**src/rtl/rf_pkg.sv**
```systemverilog
// Shared constants, address type and counter-width helper for the
// register file and its busy scoreboard.
package rf_pkg;

  localparam int DEF_DATA_W   = 16;
  localparam int DEF_NUM_REGS = 8;
  localparam int DEF_ADDR_W   = $clog2(DEF_NUM_REGS);

  typedef logic [DEF_ADDR_W-1:0] reg_addr_t;

  // Wide enough to hold every value from 0 to num_regs inclusive.
  function automatic int busy_cnt_w(input int num_regs);
    return $clog2(num_regs + 1);
  endfunction

endpackage

```
**src/rtl/rf_scoreboard.sv**
```systemverilog
// Per-register busy bits for multi-cycle producers.
// Also produces a registered count of how many registers are busy.
module rf_scoreboard
  import rf_pkg::*;
#(
  parameter int NUM_REGS = DEF_NUM_REGS,
  parameter int ADDR_W   = $clog2(NUM_REGS),
  parameter int ZERO_REG = 1,
  parameter int CNT_W    = busy_cnt_w(NUM_REGS)
) (
  input  logic                clk,
  input  logic                rst_n,
  input  logic                wr_en,
  input  logic [ADDR_W-1:0]   wr_addr,
  input  logic                claim_en,
  input  logic [ADDR_W-1:0]   claim_addr,
  input  logic                flush,
  output logic [NUM_REGS-1:0] busy,
  output logic [CNT_W-1:0]    busy_cnt
);

  logic [NUM_REGS-1:0] busy_d, busy_q;
  logic [CNT_W-1:0]    cnt_d, cnt_q;

  // Per-bit priority: flush clears all, then a claim sets, then a write clears.
  always_comb begin
    busy_d = busy_q;
    cnt_d  = {CNT_W{1'b0}};
    for (int i = 0; i < NUM_REGS; i++) begin
      busy_d[i] = !flush &&
                  ((claim_en && (claim_addr == ADDR_W'(i))) ||
                   (busy_q[i] && !(wr_en && (wr_addr == ADDR_W'(i)))));
    end
    busy_d[0] = busy_d[0] & (ZERO_REG == 0);
    for (int i = 0; i < NUM_REGS; i++) begin
      cnt_d = cnt_d + CNT_W'(busy_d[i]);
    end
  end

  // Busy vector and its popcount advance together on each edge.
  always_ff @(posedge clk or negedge rst_n) begin
    if (!rst_n) begin
      busy_q <= {NUM_REGS{1'b0}};
      cnt_q  <= {CNT_W{1'b0}};
    end else begin
      busy_q <= busy_d;
      cnt_q  <= cnt_d;
    end
  end

  assign busy     = busy_q;
  assign busy_cnt = cnt_q;

endmodule

```
**src/rtl/reg_file_sb.sv**
```systemverilog
// Parametrised register file: two combinational read ports, one write port,
// optional write-to-read bypass and a busy scoreboard for RAW detection.
module reg_file_sb
  import rf_pkg::*;
#(
  parameter int DATA_W   = DEF_DATA_W,
  parameter int NUM_REGS = DEF_NUM_REGS,
  parameter int ADDR_W   = $clog2(NUM_REGS),
  parameter int ZERO_REG = 1,
  parameter int BYPASS   = 1
) (
  input  logic                              clk,
  input  logic                              rst_n,
  input  logic [ADDR_W-1:0]                 rd_addr_1,
  output logic [DATA_W-1:0]                 rd_data_1,
  output logic                              rd_busy_1,
  input  logic [ADDR_W-1:0]                 rd_addr_2,
  output logic [DATA_W-1:0]                 rd_data_2,
  output logic                              rd_busy_2,
  input  logic                              wr_en,
  input  logic [ADDR_W-1:0]                 wr_addr,
  input  logic [DATA_W-1:0]                 wr_data,
  input  logic                              claim_en,
  input  logic [ADDR_W-1:0]                 claim_addr,
  input  logic                              flush,
  output logic [busy_cnt_w(NUM_REGS)-1:0]   busy_cnt
);

  localparam int CNT_W = busy_cnt_w(NUM_REGS);

  logic [DATA_W-1:0]   regs_d [NUM_REGS];
  logic [DATA_W-1:0]   regs_q [NUM_REGS];
  logic [NUM_REGS-1:0] busy_s;
  logic                wr_ok_s;

  assign wr_ok_s = wr_en && !((ZERO_REG != 0) && (wr_addr == {ADDR_W{1'b0}}));

  rf_scoreboard #(
    .NUM_REGS (NUM_REGS),
    .ADDR_W   (ADDR_W),
    .ZERO_REG (ZERO_REG),
    .CNT_W    (CNT_W)
  ) u_scoreboard (
    .clk        (clk),
    .rst_n      (rst_n),
    .wr_en      (wr_en),
    .wr_addr    (wr_addr),
    .claim_en   (claim_en),
    .claim_addr (claim_addr),
    .flush      (flush),
    .busy       (busy_s),
    .busy_cnt   (busy_cnt)
  );

  // Next-state data array; flush does not block writes.
  always_comb begin
    regs_d = regs_q;
    if (wr_ok_s) begin
      regs_d[wr_addr] = wr_data;
    end else begin
      regs_d[wr_addr] = regs_q[wr_addr];
    end
  end

  // Data array storage.
  always_ff @(posedge clk or negedge rst_n) begin
    if (!rst_n) begin
      for (int i = 0; i < NUM_REGS; i++) begin
        regs_q[i] <= {DATA_W{1'b0}};
      end
    end else begin
      regs_q <= regs_d;
    end
  end

  // Read port 1: forwarded write data reports not-busy even if reclaimed.
  always_comb begin
    rd_data_1 = regs_q[rd_addr_1];
    rd_busy_1 = busy_s[rd_addr_1];
    if ((ZERO_REG != 0) && (rd_addr_1 == {ADDR_W{1'b0}})) begin
      rd_data_1 = {DATA_W{1'b0}};
      rd_busy_1 = 1'b0;
    end else if ((BYPASS != 0) && wr_ok_s && (wr_addr == rd_addr_1)) begin
      rd_data_1 = wr_data;
      rd_busy_1 = 1'b0;
    end else begin
      rd_data_1 = regs_q[rd_addr_1];
      rd_busy_1 = busy_s[rd_addr_1];
    end
  end

  // Read port 2: same selection as port 1.
  always_comb begin
    rd_data_2 = regs_q[rd_addr_2];
    rd_busy_2 = busy_s[rd_addr_2];
    if ((ZERO_REG != 0) && (rd_addr_2 == {ADDR_W{1'b0}})) begin
      rd_data_2 = {DATA_W{1'b0}};
      rd_busy_2 = 1'b0;
    end else if ((BYPASS != 0) && wr_ok_s && (wr_addr == rd_addr_2)) begin
      rd_data_2 = wr_data;
      rd_busy_2 = 1'b0;
    end else begin
      rd_data_2 = regs_q[rd_addr_2];
      rd_busy_2 = busy_s[rd_addr_2];
    end
  end

endmodule

```
**config.mk**
```make
export PLATFORM = asap7
export DESIGN_NAME = reg_file_sb
export DESIGN_NICKNAME = d
export VERILOG_FILES = /design/src/rtl/rf_pkg.sv /design/src/rtl/rf_scoreboard.sv /design/src/rtl/reg_file_sb.sv
export SDC_FILE = /design/constraint.sdc
export NUM_CORES = 1
export LEC_CHECK = 0
export BUFFER_PORTS_ARGS = -buffer_cell BUFx2_ASAP7_75t_R
export CORE_MARGIN = 1.2
export CORE_UTILIZATION = 57
export CORNER = TC
export CTS_BUF_LIST = BUFx8_ASAP7_75t_R
export CTS_CLUSTER_DIAMETER = 50
export DETAILED_ROUTE_END_ITERATION = 16
export HOLD_SLACK_MARGIN = 6.0
export PLACE_DENSITY_LB_ADDON = 0.08
export SYNTH_ARGS = -nofsm -noshare
export SYNTH_HDL_FRONTEND = slang
export SYNTH_SLANG_ARGS = --single-unit
export TNS_END_PERCENT = 50
```
**constraint.sdc**
```tcl
# times in ps, capacitances in fF
create_clock -name clk -period 380 [get_ports clk]
set_input_delay 19 -clock clk [delete_from_list [all_inputs] [get_ports clk]]
set_output_delay 19 -clock clk [all_outputs]
set_load 1 [all_outputs]
```
**asap7_excerpts/config.mk**
```make
# From asap7/config.mk (excerpt)
# The design's config.mk overrides what is set with ?=.
export DONT_USE_CELLS          = *x1p*_ASAP7* *xp*_ASAP7*
export DONT_USE_CELLS          += SDF* ICG*
export MIN_ROUTING_LAYER       ?= M2
export MIN_CLK_ROUTING_LAYER   ?= M4
export MAX_ROUTING_LAYER       ?= M7
```
**asap7_excerpts/tech.lef**
```lef
# From asap7/lef/asap7_tech_1x_201209.lef (excerpt)
LAYER M1
  TYPE ROUTING ;
  DIRECTION VERTICAL ;
  PITCH 0.036 ;
  WIDTH 0.018 ;
END M1
LAYER M2
  TYPE ROUTING ;
  DIRECTION HORIZONTAL ;
  WIDTH 0.018 ;
  PITCH 0.045 0.036 ;
END M2
LAYER M3
  TYPE ROUTING ;
  DIRECTION VERTICAL ;
  PITCH 0.036 ;
  WIDTH 0.018 ;
END M3
LAYER M4
  TYPE ROUTING ;
  DIRECTION HORIZONTAL ;
  PITCH 0.048 ;
  WIDTH 0.024 ;
END M4
LAYER M5
  TYPE ROUTING ;
  DIRECTION VERTICAL ;
  PITCH 0.048 ;
  WIDTH 0.024 ;
END M5
LAYER M6
  TYPE ROUTING ;
  DIRECTION HORIZONTAL ;
  PITCH 0.064 ;
  WIDTH 0.032 ;
END M6
LAYER M7
  TYPE ROUTING ;
  DIRECTION VERTICAL ;
  PITCH 0.064 ;
  WIDTH 0.032 ;
  TYPE ROUTING ;
  DIRECTION VERTICAL ;
END M7
# From asap7/lef/asap7sc7p5t_28_R_1x_220121a.lef (excerpt)
SITE asap7sc7p5t
  CLASS CORE ;
  SIZE 0.054 BY 0.270 ;
END asap7sc7p5t
```
**asap7_excerpts/setRC.tcl**
```tcl
# From asap7/setRC.tcl (excerpt)
# Resistance in kohm and capacitance in fF, per um of wire. Final timing uses extracted values instead.
set_layer_rc -layer M2 -resistance 4.62311E-02 -capacitance 1.84542E-01
set_layer_rc -layer M3 -resistance 3.63251E-02 -capacitance 1.53955E-01
set_layer_rc -layer M4 -resistance 2.03083E-02 -capacitance 1.89434E-01
set_layer_rc -layer M5 -resistance 1.93005E-02 -capacitance 1.71593E-01
set_layer_rc -layer M6 -resistance 1.18619E-02 -capacitance 1.76146E-01
set_layer_rc -layer M7 -resistance 1.25311E-02 -capacitance 1.47030E-01
set_wire_rc -signal -resistance 3.23151E-02 -capacitance 1.73323E-01
set_wire_rc -clock -resistance 5.13971E-02 -capacitance 1.44549E-01
```
**asap7_excerpts/cells.lib**
```liberty
/* An excerpt, not the whole library; the values are those that the flow read. It holds, for a
   selection of cell families, the type with the most instances after synthesis of run 1. Some cells
   of the worst setup path after layout of run 1 are included. Delay tables are given for some arcs
   of that path, cut to the rows and columns near its slews and loads. Of an arc's conditions, only
   those that set its delay on the path are kept. The other tables are samples, cut to their first
   index points. Units and nominal conditions, the same in each file, are given once. Other cells,
   attributes and tables are omitted. */
/* asap7/lib/NLDM/asap7sc7p5t_AO_RVT_TT_nldm_211120.lib.gz */
library (asap7sc7p5t_AO_RVT_TT_nldm_211120) {
  delay_model : table_lookup;
  capacitive_load_unit (1,ff);
  leakage_power_unit : "1pW";
  time_unit : "1ps";
  voltage_unit : "1V";
  nom_temperature : 25;
  nom_voltage : 0.7;
  operating_conditions (PVT_0P7V_25C) {
    process : 1;
    temperature : 25;
    voltage : 0.7;
  }
  cell (AO21x1_ASAP7_75t_R) {
    area : 0.08748;
    leakage_power () {
      value : 121.333;
    }
    pin (Y) {
      direction : output;
      function : "(A1 * A2) + (B)";
    }
    pin (A1) {
      direction : input;
      capacitance : 0.556025;
    }
    pin (A2) {
      direction : input;
      capacitance : 0.57002;
    }
    pin (B) {
      direction : input;
      capacitance : 0.570737;
    }
  }
}
/* asap7/lib/NLDM/asap7sc7p5t_INVBUF_RVT_TT_nldm_220122.lib.gz */
library (asap7sc7p5t_INVBUF_RVT_TT_nldm_211120) {
  lu_table_template (delay_template_7x7_x1) {
    variable_1 : input_net_transition;
    variable_2 : total_output_net_capacitance;
  }
  cell (INVx1_ASAP7_75t_R) {
    area : 0.04374;
    pin (Y) {
      direction : output;
      function : "!A";
      timing () {
        related_pin : "A";
        timing_sense : negative_unate;
        timing_type : combinational;
        cell_rise (delay_template_7x7_x1) {
          index_1 ("10, 20, 40");
          index_2 ("0.72, 1.44, 2.88");
          values ( \
            "8.69936, 11.6159, 17.3129", \
            "11.5932, 15.2686, 21.1646", \
            "15.6899, 20.6986, 28.2361" \
          );
        }
        cell_fall (delay_template_7x7_x1) {
          index_1 ("10, 20, 40");
          index_2 ("0.72, 1.44, 2.88");
          values ( \
            "7.71302, 10.1596, 14.8368", \
            "10.1061, 13.3743, 18.4017", \
            "13.269, 17.8226, 24.5832" \
          );
        }
      }
    }
    pin (A) {
      direction : input;
      capacitance : 0.619928;
    }
  }
}
/* asap7/lib/NLDM/asap7sc7p5t_OA_RVT_TT_nldm_211120.lib.gz */
library (asap7sc7p5t_OA_RVT_TT_nldm_211120) {
  lu_table_template (delay_template_7x7_x1) {
    variable_1 : input_net_transition;
    variable_2 : total_output_net_capacitance;
  }
  cell (OA21x2_ASAP7_75t_R) {
    area : 0.10206;
    leakage_power () {
      value : 177.822;
    }
    pin (Y) {
      direction : output;
      function : "(A1 * B) + (A2 * B)";
      timing () {
        related_pin : "A1";
        timing_sense : positive_unate;
        timing_type : combinational;
        cell_fall (delay_template_7x7_x1) {
          index_1 ("20, 40");
          index_2 ("1.44, 2.88");
          values ( \
            "27.6404, 31.1131", \
            "32.2388, 35.7356" \
          );
        }
      }
    }
    pin (A1) {
      direction : input;
      capacitance : 0.554684;
    }
    pin (A2) {
      direction : input;
      capacitance : 0.584891;
    }
    pin (B) {
      direction : input;
      capacitance : 0.572654;
    }
  }
}
/* asap7/lib/NLDM/asap7sc7p5t_SEQ_RVT_TT_nldm_220123.lib */
library (asap7sc7p5t_SEQ_RVT_TT_nldm_220123) {
  lu_table_template (delay_template_7x7) {
    variable_1 : input_net_transition;
    variable_2 : total_output_net_capacitance;
  }
  power_lut_template (passive_power_template_7x1) {
    variable_1 : input_transition_time;
  }
  cell (DFFASRHQNx1_ASAP7_75t_R) {
    area : 0.37908;
    leakage_power () {
      value : 288.555;
    }
    pin (QN) {
      direction : output;
      function : "IQN";
      timing () {
        related_pin : "CLK";
        timing_sense : non_unate;
        timing_type : rising_edge;
        cell_fall (delay_template_7x7) {
          index_1 ("5, 10, 20, 40");
          index_2 ("0.72, 1.44");
          values ( \
            "52.3163, 58.133", \
            "54.0278, 59.8579", \
            "57.3852, 63.2169", \
            "63.0432, 68.8819" \
          );
        }
      }
    }
    pin (CLK) {
      direction : input;
      capacitance : 0.462899;
      internal_power () {
        when : "(!D * !RESETN * !SETN * !QN)";
        rise_power (passive_power_template_7x1) {
          index_1 ("5, 10, 20");
          values ( \
            "0.267014, 0.264108, 0.259228" \
          );
        }
      }
    }
    pin (D) {
      direction : input;
      capacitance : 0.561679;
    }
    pin (RESETN) {
      direction : input;
      capacitance : 0.73979;
    }
    pin (SETN) {
      direction : input;
      capacitance : 1.07945;
    }
    ff (IQN,IQNN) {
      clear : "!SETN";
      clocked_on : "CLK";
      next_state : "!D";
      preset : "!RESETN";
    }
  }
}
/* asap7/lib/NLDM/asap7sc7p5t_SIMPLE_RVT_TT_nldm_211120.lib.gz */
library (asap7sc7p5t_SIMPLE_RVT_TT_nldm_211120) {
  lu_table_template (delay_template_7x7_x1) {
    variable_1 : input_net_transition;
    variable_2 : total_output_net_capacitance;
  }
  cell (FAx1_ASAP7_75t_R) {
    area : 0.20412;
    pin (CON) {
      direction : output;
      function : "(!A * !B) + (!A * !CI) + (!B * !CI)";
      timing () {
        related_pin : "CI";
        timing_sense : negative_unate;
        timing_type : combinational;
        when : "(!A * B)";
        cell_rise (delay_template_7x7_x1) {
          index_1 ("10, 20");
          index_2 ("0.72, 1.44, 2.88");
          values ( \
            "20.0723, 25.8776, 37.3081", \
            "23.0903, 28.9828, 40.3977" \
          );
        }
      }
    }
    pin (SN) {
      direction : output;
      function : "(A * B * !CI) + (A * !B * CI) + (!A * B * CI) + (!A * !B * !CI)";
      timing () {
        related_pin : "CI";
        timing_sense : positive_unate;
        timing_type : combinational;
        when : "(A * !B)";
        cell_rise (delay_template_7x7_x1) {
          index_1 ("20, 40, 80");
          index_2 ("0.72, 1.44");
          values ( \
            "38.7299, 51.8091", \
            "44.0567, 57.8318", \
            "52.5308, 67.8266" \
          );
        }
      }
    }
    pin (A) {
      direction : input;
      capacitance : 1.82696;
    }
    pin (B) {
      direction : input;
      capacitance : 1.99671;
    }
    pin (CI) {
      direction : input;
      capacitance : 1.49446;
    }
  }
  cell (NAND2x1_ASAP7_75t_R) {
    area : 0.08748;
    leakage_power () {
      value : 91.2355;
    }
    pin (Y) {
      direction : output;
      function : "(!A) + (!B)";
    }
    pin (A) {
      direction : input;
      capacitance : 0.990183;
    }
    pin (B) {
      direction : input;
      capacitance : 0.990331;
    }
  }
  cell (NOR2x1_ASAP7_75t_R) {
    area : 0.08748;
    leakage_power () {
      value : 82.0628;
    }
    pin (Y) {
      direction : output;
      function : "(!A * !B)";
      timing () {
        related_pin : "B";
        timing_sense : negative_unate;
        timing_type : combinational;
        cell_rise (delay_template_7x7_x1) {
          index_1 ("10, 20");
          index_2 ("1.44, 2.88");
          values ( \
            "12.7294, 18.3724", \
            "15.8252, 21.623" \
          );
        }
      }
    }
    pin (A) {
      direction : input;
      capacitance : 1.00136;
    }
    pin (B) {
      direction : input;
      capacitance : 1.01718;
    }
  }
}
```
==> The excerpt's cells in the synthesized netlist of run 1 <==
{ "synth_cell_usage": {"columns": ["lib_cell", "n", "total_area_um2"], "rows": [
  ["AO21x1", 144, 12.597],
  ["NAND2x1", 143, 12.510],
  ["DFFASRHQNx1", 138, 52.313],
  ["NOR2x1", 112, 9.798],
  ["OA21x2", 98, 10.002],
  ["INVx1", 95, 4.155],
  ["FAx1", 4, 0.816],
  ["types not in the excerpt (24)", 316, 31.493],
  ["all cells", 1050, 133.684]
]} }

==> Worst setup path after layout of run 1, arc by arc <==
With extracted wires. A load is pins plus wire; the timer also models wire resistance, so a delay can differ from the table's value at that load.
{ "layout_path_start": {"path_type": "reg2reg", "launch_clk_at_ps": 64.5} }
{ "layout_path_arcs": {"columns": ["lib_cell", "arc", "edge_in_out", "input_wire_delay_ps", "input_slew_ps", "fanout", "load_fF", "cell_delay_ps"], "rows": [
  ["DFFASRHQNx1", "CLK -> QN", "rise -> fall", 0.0, 18.5, 2, 1.28, 61.4],
  ["OA21x2", "A1 -> Y", "fall -> fall", 0.0, 26.0, 1, 1.22, 28.5],
  ["NOR2x1", "B -> Y", "fall -> rise", 0.1, 10.7, 2, 2.79, 18.2],
  ["FAx1", "B -> SN", "rise -> fall", 0.1, 31.2, 1, 0.84, 46.7],
  ["INVx1", "A -> Y", "fall -> rise", 0.1, 30.0, 1, 1.54, 18.4],
  ["FAx1", "CI -> SN", "rise -> rise", 0.1, 21.3, 1, 0.75, 39.6],
  ["INVx1", "A -> Y", "rise -> fall", 0.1, 37.7, 1, 1.55, 17.8],
  ["FAx1", "CI -> CON", "fall -> rise", 0.1, 19.7, 1, 0.65, 22.4],
  ["INVx1", "A -> Y", "rise -> fall", 0.0, 35.2, 1, 1.87, 18.6],
  ["FAx1", "A -> SN", "fall -> fall", 0.1, 21.4, 1, 0.70, 42.0],
  ["INVx1", "A -> Y", "fall -> rise", 0.1, 26.0, 1, 0.63, 12.3]
]} }
{ "layout_capture": {"arrival_time_ps": 391.1, "required_ps": 429.0, "setup_slack_ps": 37.9} }

==> impl_metrics.json, run 1 <==
{
  "status": "finished, final reports clean",
  "ant_nets": 0,
  "seq_area_frac_synth": 0.391,
  "wl_m4_um": 410,
  "critPathSlowestCell": "DFFASRHQNx1",
  "drt-wirelength-per-cell_um": 2.32,
  "worst_hold_slack_ps": 8.72,
  "max-vdd-ir-drop_v": 0.00313,
  "clkTransAtPathRegs_ps": 19,
  "cp.arrival_ps": 391,
  "whs_path_depth": 3,
  "placed_cells_incl_taps": 1307,
  "required_ps": 429,
  "slew_headroom": 0.368,
  "synth_async_sr_flop_share": 1.00,
  "netSwitchingFraction": 0.347,
  "startpoint_type": "register",
  "path_class": "reg2reg",
  "crit_family": "adder cells",
  "end_kind": "register",
  "post_dp_cell_area_um2": 143,
  "timing.final.hold_violations": 0,
  "skew_ps": 0.457,
  "period_needed_ps": 342,
  "dp_slack_ps": -9.05,
  "drt_wl_total_um": 3190,
  "leakage_nw": 102,
  "diodes": 0,
  "maxCapViolCount": 0,
  "numCtsBuffers": 17,
  "power.switching_uw": 452,
  "m2_length_um": 1150,
  "setup_slack_ps": 37.9,
  "fin_cells": 1375,
  "ys_seq_elements": 138,
  "avgSynthCellArea_um2": 0.127,
  "grt_max_degree": 72,
  "path_buf_inv": 4,
  "fin_util": 0.653,
  "cts_root_buffer": "BUFx8",
  "hp-class": "in2reg",
  "setup_tns_ps": 0,
  "max_slew.worst_pin.slew_ps": 202,
  "rsz0062_at_grt": "no",
  "track_usage": 0.121,
  "fp.coreArea_um2": 230,
  "vias": 10200,
  "p_clk_frac": 0.271,
  "start_util": 0.581,
  "netlist_instances": 1050,
  "period_share": 0.900,
  "max_freq_mhz": 2920,
  "grt_pass1_wl_um": 4830,
  "synth.distinct_cells": 31,
  "pwr-share-seq": 0.401,
  "wl_m3_um": 1570,
  "yosys.area.top_type": "DFFASRHQNx1",
  "dieArea_um2": 314,
  "r2r_cells": 10,
  "clock-sinks": 138,
  "grt_pass1_vias": 8821,
  "p_int_uw": 850,
  "clock_latency_ps": 65,
  "final-max-slew-violation-count": 0,
  "post-route-drc-count": 0,
  "setup_viol": 0,
  "dr.pass1.iters": 4,
  "ys_top_cells_by_area": "DFFASRHQNx1 39%, AO21x1 9.4%, NAND2x1 9.4%",
  "dp_hpwl_um": 2030,
  "critical-path-max-stage-delay_ps": 61,
  "fin_area_um2": 150,
  "area_growth_syn_to_layout_pct": 12.4,
  "io_pins": 71,
  "layout-drive-gt1-share": 0.332,
  "clockBufferDepth": 2,
  "combPwrFrac": 0.328,
  "routed_via_density": 7.42,
  "total_power_mw": 1.30,
  "gp_congestion": 0.566,
  "cp_max_fo": 2,
  "initialDrtViolationCount": 282,
  "rows": 56,
  "grt_overflow_total": 0,
  "dieHeight_um": 17.7,
  "cellPowerDensity_nw_per_um2": 8660,
  "synth_top_area_share": 0.391,
  "crit_chain": "OA21x2 > NOR2x1 > FAx1 > INVx1 > FAx1 > INVx1 > FAx1 > INVx1 > FAx1 > INVx1",
  "die_w_um": 17.7,
  "final_nets": 1287,
  "htreeDepth": 4,
  "crit_cells": 10,
  "synthFlopType": "DFFASRHQNx1",
  "yosysWarnings": 1,
  "portBuffers": 69,
  "cts_tree": "done",
  "syn_area_um2": 134
}
-- repair_timing --
action / in CTS / in global routing
setup endpoints to repair: 0 / 0
hold endpoints to repair: 186 / 0
hold buffers: 36 / 0
setup buffers: 0 / 0
gates resized for setup: 0 / 0
-- final cells by class --
| class | count | area [um2] |
|---|---|---|
| Inverter | 95 | 4.16 |
| Clock inverter | 15 | 1.25 |
| Clock buffer | 17 | 2.97 |
| Timing Repair Buffer | 138 | 11.1 |
| Fill cell | 1321 | 79.9 |
| Sequential cell | 138 | 52.3 |
| Tap cell | 112 | 3.27 |
| Multi-Input combinational cell | 721 | 69.2 |
| Tie cell | 139 | 6.08 |
-- final timing paths --
path,to,startpoint,slack [ps]
max in group asynchronous,regs_q[76]$_DFFE_PN0P_,rst_n,242
hold / removal,regs_q[38]$_DFFE_PN0P_,wr_data[6],9
min in group asynchronous,regs_q[118]$_DFFE_PN0P_,rst_n,11
hold reg to reg,regs_q[121]$_DFFE_PN0P_,regs_q[121]$_DFFE_PN0P_,52
setup reg to reg,u_scoreboard.busy_cnt[1]$_DFF_PN0_,u_scoreboard.busy[2]$_DFF_PN0_,38
setup / recovery,u_scoreboard.busy_cnt[1]$_DFF_PN0_,u_scoreboard.busy[2]$_DFF_PN0_,38
-- cell families (layout without fill, tap and decap cells) --
family | Yosys count | after routing | synth area share
buf+inv | 189 | 265 | 0.0904
fa+ha+maj | 4 | 4 | 0.00611
simple gates | 366 | 366 | 0.246
flops | 138 | 138 | 0.391
other cells | 2 | 139 | 0.000654
compound gates | 347 | 347 | 0.261
xor+xnor | 4 | 4 | 0.00480
-- worst reg2reg max path, stage delays in order (launching register included) --
cell and delay, ps:
DFFASRHQNx1 61, OA21x2 29, NOR2x1 18, FAx1 47
INVx1 18, FAx1 40, INVx1 18, FAx1 23
INVx1 19, FAx1 42, INVx1 12
-- layer usage --
layer,part of all wire,track usage,up-vias
M2,0.36,0.297,5637
M6,0,0,0
M3,0.49,0.244,741
M4,0.13,0.0267,74
M5,0.018,0.0231,0
M7,0,0,-
M1,-,-,3750
-- placed cells by master, fill, tap and decap left out, types with 5 or more instances in the layout --
| cell | instances |
|---|---|
| OA21x2 | 98 |
| AND2x2 | 42 |
| BUFx3 | 27 |
| BUFx6f | 8 |
| INVx1 | 96 |
| AND3x1 | 15 |
| NAND2x1 | 143 |
| OA211x2 | 96 |
| DFFASRHQNx1 | 138 |
| INVx3 | 5 |
| TIEHIx1 | 138 |
| OR3x1 | 35 |
| AO21x1 | 144 |
| NOR2x1 | 112 |
| BUFx2 | 102 |
| BUFx8 | 17 |
-- power by group through the flow --
stage	Combinational (mW)	Sequential (mW)	Clock, mW
6_report	0.427	0.522	0.353
5_1_grt	0.449	0.527	0.367
4_1_cts	0.426	0.522	0.353
3_5_place_dp	0.419	0.529	0
3_3_place_gp	0.415	0.530	0
2_1_floorplan	0.355	0.522	0
-- synthesized netlist by cell type (2+ instances only) --
library cell / n
AO21x1: 144
NAND2x1: 143
DFFASRHQNx1: 138
NOR2x1: 112
OA21x2: 98
OA211x2: 96
INVx1: 95
BUFx2: 62
AND2x2: 42
OR3x1: 35
BUFx3: 21
AND3x1: 15
BUFx4f: 5
BUFx6f: 5
AND4x1: 4
AO32x1: 4
FAx1: 4
XNOR2x2: 4
OAI21x1: 3
OR2x2: 3
OR4x1: 3
OR5x1: 3
AND2x4: 2
NAND3x2: 2
-- registers in the layout (all words and copies together) (netlist names) --
signal and flops:
u_scoreboard.busy_cnt 3, u_scoreboard.busy 7, regs_q 128
Power figures use the tool's default switching activity.
==> inputs of run 2 (changes only) <==
--- a/config.mk
+++ b/config.mk
@@ -14,6 +14,7 @@
 export DETAILED_ROUTE_END_ITERATION = 16
 export HOLD_SLACK_MARGIN = 6.0
 export PLACE_DENSITY_LB_ADDON = 0.08
+export RECOVER_POWER = 50
 export SYNTH_ARGS = -nofsm -noshare
 export SYNTH_HDL_FRONTEND = slang
 export SYNTH_SLANG_ARGS = --single-unit
==> constraint.sdc (replaced) <==
# times in ps, capacitances in fF
create_clock -name clk -period 280 [get_ports clk]
set_input_delay 14 -clock clk [delete_from_list [all_inputs] [get_ports clk]]
set_output_delay 14 -clock clk [all_outputs]
set_load 1 [all_outputs]
==> impl_metrics.json, run 2 (synthesis gave the netlist of run 1 again) <==
{
  "status": "complete, but fails checks",
  "violations": "negative setup slack",
  "routed_via_density": 7.41,
  "max_slew.worst_pin.slew_ps": 251,
  "skew_ps": 4.14,
  "io_pins": 71,
  "path_buf_inv": 4,
  "top_register": "regs_q",
  "drt_wl_total_um": 3450,
  "gp_congestion": 0.578,
  "p_int_mw": 1.24,
  "area_growth_syn_to_layout_pct": 20.4,
  "rows": 56,
  "period_share": 1.22,
  "required_ps": 327,
  "final_nets": 1380,
  "max-vdd-ir-drop_v": 0.00470,
  "crit_family": "adder cells",
  "p_clk_frac": 0.264,
  "cp_max_fo": 2,
  "clock-sinks": 138,
  "clkTransAtPathRegs_ps": 21,
  "whs_endpoint": "regs_q[37]$_DFFE_PN0P_",
  "numCtsBuffers": 17,
  "dieArea_um2": 314,
  "whs_path_depth": 4,
  "start_util": 0.581,
  "crit_chain": "OA21x2 > NOR2x2 > FAx1 > INVx1 > FAx1 > INVx1 > FAx1 > INVx1 > FAx1 > INVx1",
  "r2r-start": "u_scoreboard.busy[4]$_DFF_PN0_",
  "vias": 10900,
  "largest_register_ffs": 128,
  "cellPowerDensity_nw_per_um2": 11800,
  "critical-path-max-stage-delay_ps": 62,
  "rsz0062_at_grt": "yes",
  "htreeDepth": 4,
  "slew_headroom": 0.214,
  "power.switching_uw": 657,
  "setup_tns_ps": -482,
  "pwr-share-seq": 0.366,
  "layout-drive-gt1-share": 0.384,
  "r2r_cells": 10,
  "die_w_um": 17.7,
  "setup_slack_ps": -61.8,
  "regToRegSetupSlack_ps": -62,
  "max_freq_mhz": 2930,
  "initialDrtViolationCount": 267,
  "dp_hpwl_um": 2150,
  "track_usage": 0.130,
  "r2r-end": "u_scoreboard.busy_cnt[1]$_DFF_PN0_",
  "fp.coreArea_um2": 230,
  "drt-wirelength-per-cell_um": 2.35,
  "cp.arrival_ps": 389,
  "startpoint_type": "register",
  "combPwrFrac": 0.370,
  "period_needed_ps": 342,
  "grt_max_degree": 71,
  "cts_root_buffer": "BUFx8",
  "fillers": 1312,
  "grt_pass1_vias": 9448,
  "final_cell_mix": "144 x AO21x1, 143 x NAND2x1, 138 x DFFASRHQNx1, 138 x TIEHIx1, 136 x BUFx3",
  "maxCapViolCount": 0,
  "clock_latency_ps": 66,
  "clockBufferDepth": 2,
  "cts_tree": "done",
  "worst_hold_slack_ps": 14.7,
  "grt_overflow_total": 0,
  "worstHoldStart": "wr_data[5]",
  "leakage_nw": 117,
  "post-route-drc-count": 0,
  "setup_viol": 36,
  "dr.pass1.iters": 4,
  "ant_nets": 0,
  "diodes": 0,
  "final-max-slew-violation-count": 0,
  "netSwitchingFraction": 0.346,
  "total_power_mw": 1.90,
  "end_kind": "register",
  "dieHeight_um": 17.7,
  "final_common_cell": "AO21x1",
  "timing.final.hold_violations": 0,
  "critPathSlowestCell": "DFFASRHQNx1",
  "grt_pass1_wl_um": 5210,
  "hp-class": "in2reg",
  "path_class": "reg2reg",
  "portBuffers": 69
}
## run 2: cell types whose count changed in the layout (fill, tap and decap cells not counted), moves of 2 or more
cell	delta
BUFx2	-19
INVx5	+2
INVx3	-3
CKINVDCx5p33	+3
BUFx24	+3
INVx1	-4
NOR2x1	-4
NOR2x2	+4
BUFx3	+109
## run 2: routing by layer
layer,track usage,vias up,wire length (um)
M7,0,-,0
M6,0,0,0
M5,0.0225,0,58
M4,0.0413,77,554
M3,0.257,861,1660
M2,0.318,6002,1180
M1,-,3936,-
## run 2: worst max-delay path by stage
stage | from | to | slack [ps] | depth (start not counted)
2_1_floorplan | wr_addr[0] | u_scoreboard.busy_cnt[1]$_DFF_PN0_ | -76 | 14
3_3_place_gp | wr_addr[0] | u_scoreboard.busy_cnt[1]$_DFF_PN0_ | -102 | 14
3_5_place_dp | wr_addr[0] | u_scoreboard.busy_cnt[1]$_DFF_PN0_ | -106 | 14
4_1_cts | u_scoreboard.busy[1]$_DFF_PN0_ | u_scoreboard.busy_cnt[1]$_DFF_PN0_ | -64 | 10
5_1_grt | u_scoreboard.busy[1]$_DFF_PN0_ | u_scoreboard.busy_cnt[1]$_DFF_PN0_ | -82 | 10
6_report | u_scoreboard.busy[4]$_DFF_PN0_ | u_scoreboard.busy_cnt[1]$_DFF_PN0_ | -62 | 10
## run 2: cell type report
| type | count | area, um2 | share of cell area |
|---|---|---|---|
| multi-input combinational | 721 | 69.4 | 0.431 |
| sequential | 138 | 52.3 | 0.325 |
| timing repair buffer | 231 | 20.6 | 0.128 |
| tie | 139 | 6.08 | 0.0378 |
| inverter | 95 | 4.27 | 0.0265 |
| tap | 112 | 3.27 | 0.0203 |
| clock buffer | 17 | 2.97 | 0.0185 |
| clock inverter | 15 | 2.06 | 0.0128 |
## run 2: power groups by stage
stage                     sequential [mW]  combinational, mW  clock [mW]
after global routing                0.701              0.733       0.522
after global placement              0.719              0.575           0
after detailed placement            0.719              0.581           0
after CTS                           0.698              0.665       0.504
after floorplan                     0.708              0.484           0
final                               0.695              0.701       0.501
## run 2: metrics by stage
step            util  area [um2]  setup slack, ps  cells
2_1_floorplan      -         140            -76.4   1187
3_3_place_gp   0.637         147             -102   1327
3_5_place_dp   0.637         147             -106   1327
4_1_cts        0.692         159            -64.0   1448
5_1_grt        0.699         161            -81.9   1468
6_report       0.699         161            -61.8   1468
## run 2: worst min-delay path, delay by kind of cell
| family | cells | cell delay [ps] |
|---|---|---|
| compound gates | 1 | 23 |
| buf+inv | 3 | 59 |
## run 2: repair_timing
action | CTS | global route
cloned | 0 | 0
resized for setup | 32 | 7
endpoints found under the setup margin | 37 | 37
endpoints found under the hold margin | 166 | 0
pin swaps | 131 | 35
setup buffers | 43 | 20
hold buffers | 46 | 0
==> inputs of run 3 (changes only) <==
--- a/config.mk
+++ b/config.mk
@@ -5,6 +5,7 @@
 export SDC_FILE = /design/constraint.sdc
 export NUM_CORES = 1
 export LEC_CHECK = 0
+export ABC_AREA = 1
 export BUFFER_PORTS_ARGS = -buffer_cell BUFx2_ASAP7_75t_R
 export CORE_MARGIN = 1.2
 export CORE_UTILIZATION = 57
==> impl_metrics.json, run 3 <==
{
  "skew_ps": 2.58,
  "ys_seq_elements": 138,
  "drt_wl_total_um": 3550,
  "maxCapViolCount": 0,
  "violations": "negative setup slack",
  "synthFlopType": "DFFASRHQNx1",
  "pwr-share-seq": 0.388,
  "seq_area_frac_synth": 0.350,
  "rows": 59,
  "required_ps": 328,
  "yosysWarnings": 1,
  "dp_hpwl_um": 2290,
  "cp_max_fo": 2,
  "hp-class": "in2reg",
  "p_int_mw": 1.10,
  "start_util": 0.581,
  "clkTransAtPathRegs_ps": 19,
  "critical-path-max-stage-delay_ps": 65,
  "critPathSlowestCell": "DFFASRHQNx1",
  "total_power_mw": 1.81,
  "cp.arrival_ps": 391,
  "leakage_nw": 111,
  "fp.coreArea_um2": 257,
  "end_kind": "register",
  "synth_top_area_share": 0.350,
  "worst_hold_slack_ps": 10.2,
  "io_pins": 71,
  "drt-wirelength-per-cell_um": 2.37,
  "path_buf_inv": 5,
  "status": "complete, but fails checks",
  "die_w_um": 18.6,
  "avgSynthCellArea_um2": 0.132,
  "track_usage": 0.128,
  "vias": 11000,
  "ant_nets": 0,
  "diodes": 0,
  "cts_root_buffer": "BUFx8",
  "period_needed_ps": 343,
  "cts_tree": "done",
  "clock-sinks": 138,
  "dieHeight_um": 18.6,
  "fin_cells": 1499,
  "area_growth_syn_to_layout_pct": 14.0,
  "crit_chain": "INVx2 > NAND2x2 > AOI21x1 > FAx1 > INVx1 > FAx1 > INVx1 > FAx1 > INVx1 > FAx1 > INVx1",
  "top_register": "regs_q",
  "combPwrFrac": 0.332,
  "clock_latency_ps": 65,
  "final_common_cell": "NOR2x1",
  "synth.distinct_cells": 38,
  "grt_pass1_wl_um": 5500,
  "grt_pass1_vias": 9999,
  "dieArea_um2": 346,
  "netlist_instances": 1134,
  "synth_async_sr_flop_share": 1.00,
  "placed_cells_incl_taps": 1419,
  "setup_slack_ps": -62.9,
  "final_nets": 1405,
  "routed_via_density": 7.34,
  "netSwitchingFraction": 0.389,
  "period_share": 1.22,
  "grt_max_degree": 49,
  "max_freq_mhz": 2920,
  "ys_top_cells_by_area": "DFFASRHQNx1 35%, NOR2x1 13%, OAI21x1 12%",
  "numCtsBuffers": 17,
  "clockBufferDepth": 2,
  "slew_headroom": 0.190,
  "cellPowerDensity_nw_per_um2": 10600,
  "timing.final.hold_violations": 0,
  "synth.top_cells.by_count": "230 x NOR2x1, 151 x OAI21x1, 138 x DFFASRHQNx1, 120 x NAND2x1, 96 x INVx1",
  "final-max-slew-violation-count": 0,
  "layout-drive-gt1-share": 0.239,
  "fillers": 1519,
  "largest_register_ffs": 128,
  "post-route-drc-count": 0,
  "synthMostInstantiatedCell": "NOR2x1",
  "syn_area_um2": 149,
  "dp_slack_ps": -90.7,
  "grt_overflow_total": 0,
  "max-vdd-ir-drop_v": 0.00413,
  "setup_viol": 3,
  "power.switching_uw": 702,
  "crit_family": "adder cells",
  "max_slew.worst_pin.slew_ps": 259,
  "p_clk_frac": 0.280,
  "final_cell_mix": "230 x NOR2x1, 151 x OAI21x1, 138 x DFFASRHQNx1, 138 x TIEHIx1, 118 x NAND2x1",
  "yosys.area.top_type": "DFFASRHQNx1",
  "path_class": "reg2reg",
  "startpoint_type": "register",
  "rsz0062_at_grt": "yes",
  "portBuffers": 69,
  "htreeDepth": 4,
  "gp_congestion": 0.570,
  "initialDrtViolationCount": 239,
  "dr.pass1.iters": 4
}
run 3: changes by cell type after synthesis, sizes merged, moves of 30 or more:
cell / change
OAI21: +148
NOR2: +131
AO21: -102
OA211: -95
AOI21: +60
AND2: -43
OR3: -30
run 3: final timing paths:
kind | from | end | slack [ps] | depth (start not counted)
setup / recovery | u_scoreboard.busy[2]$_DFF_PN0_ | u_scoreboard.busy_cnt[1]$_DFF_PN0_ | -63 | 11
hold / removal | claim_addr[1] | u_scoreboard.busy[2]$_DFF_PN0_ | 10 | 5
setup reg to reg | u_scoreboard.busy[2]$_DFF_PN0_ | u_scoreboard.busy_cnt[1]$_DFF_PN0_ | -63 | 11
hold reg to reg | regs_q[116]$_DFFE_PN0P_ | regs_q[116]$_DFFE_PN0P_ | 60 | 1
max in group asynchronous | rst_n | regs_q[92]$_DFFE_PN0P_ | 167 | 4
min in group asynchronous | rst_n | regs_q[72]$_DFFE_PN0P_ | 18 | 4
run 3: worst register-to-register path: stages (launching register included):
cell and delay (ps):
DFFASRHQNx1 65, INVx2 18, NAND2x2 11, AOI21x1 18
FAx1 46, INVx1 18, FAx1 40, INVx1 18
FAx1 23, INVx1 17, FAx1 41, INVx1 13
run 3: kinds of logic after synthesis:
| group | count (synthesis) | synth area share |
|---|---|---|
| AO/OA/AOI/OAI | 357 | 0.271 |
| XOR/XNOR | 7 | 0.00761 |
| adder cells (fa/ha/maj) | 4 | 0.00546 |
| buffers and inverters | 205 | 0.0908 |
| flip-flops | 138 | 0.350 |
| other | 2 | 0.000585 |
| AND/OR/NAND/NOR | 421 | 0.274 |
run 3: repair_timing:
item,CTS,global route
endpoints found under the hold margin,131,0
setup buffers,1,0
pin swaps,5,2
hold buffers,47,0
endpoints found under the setup margin,3,4
resized for setup,1,1
run 3: per-stage QoR:
step	utilization	setup TNS, ps	cell area [um2]
after global placement	0.629	-211	162
after floorplan	-	-233	156
after detailed placement	0.629	-211	162
after global routing	0.662	-161	170
after CTS	0.663	-141	170
final	0.662	-129	170
run 3: layout make-up:
class / count / area [um2] / share of cell area
multi-input cells: 789 / 83.6 / 0.491
flip-flops and latches: 138 / 52.3 / 0.307
repair buffers: 180 / 14.9 / 0.0877
tie cells: 139 / 6.08 / 0.0357
inverters: 103 / 4.91 / 0.0289
well taps: 118 / 3.44 / 0.0202
clock buffers: 17 / 2.97 / 0.0175
clock inverters: 15 / 2.08 / 0.0122
run 3: power groups by stage:
stage / Clock [mW] / Sequential [mW] / Combinational, mW
3_5_place_dp: 0 / 0.712 / 0.587
6_report: 0.506 / 0.701 / 0.599
2_1_floorplan: 0 / 0.702 / 0.495
4_1_cts: 0.504 / 0.701 / 0.599
3_3_place_gp: 0 / 0.712 / 0.582
5_1_grt: 0.525 / 0.708 / 0.631
run 3: routing by layer:
metal	up-vias	GRT usage	routed length [um]
M5	0	0.0182	52
M3	710	0.267	1810
M6	0	0	0
M1	3973	-	-
M4	59	0.0247	410
M7	-	0	0
M2	6256	0.310	1270
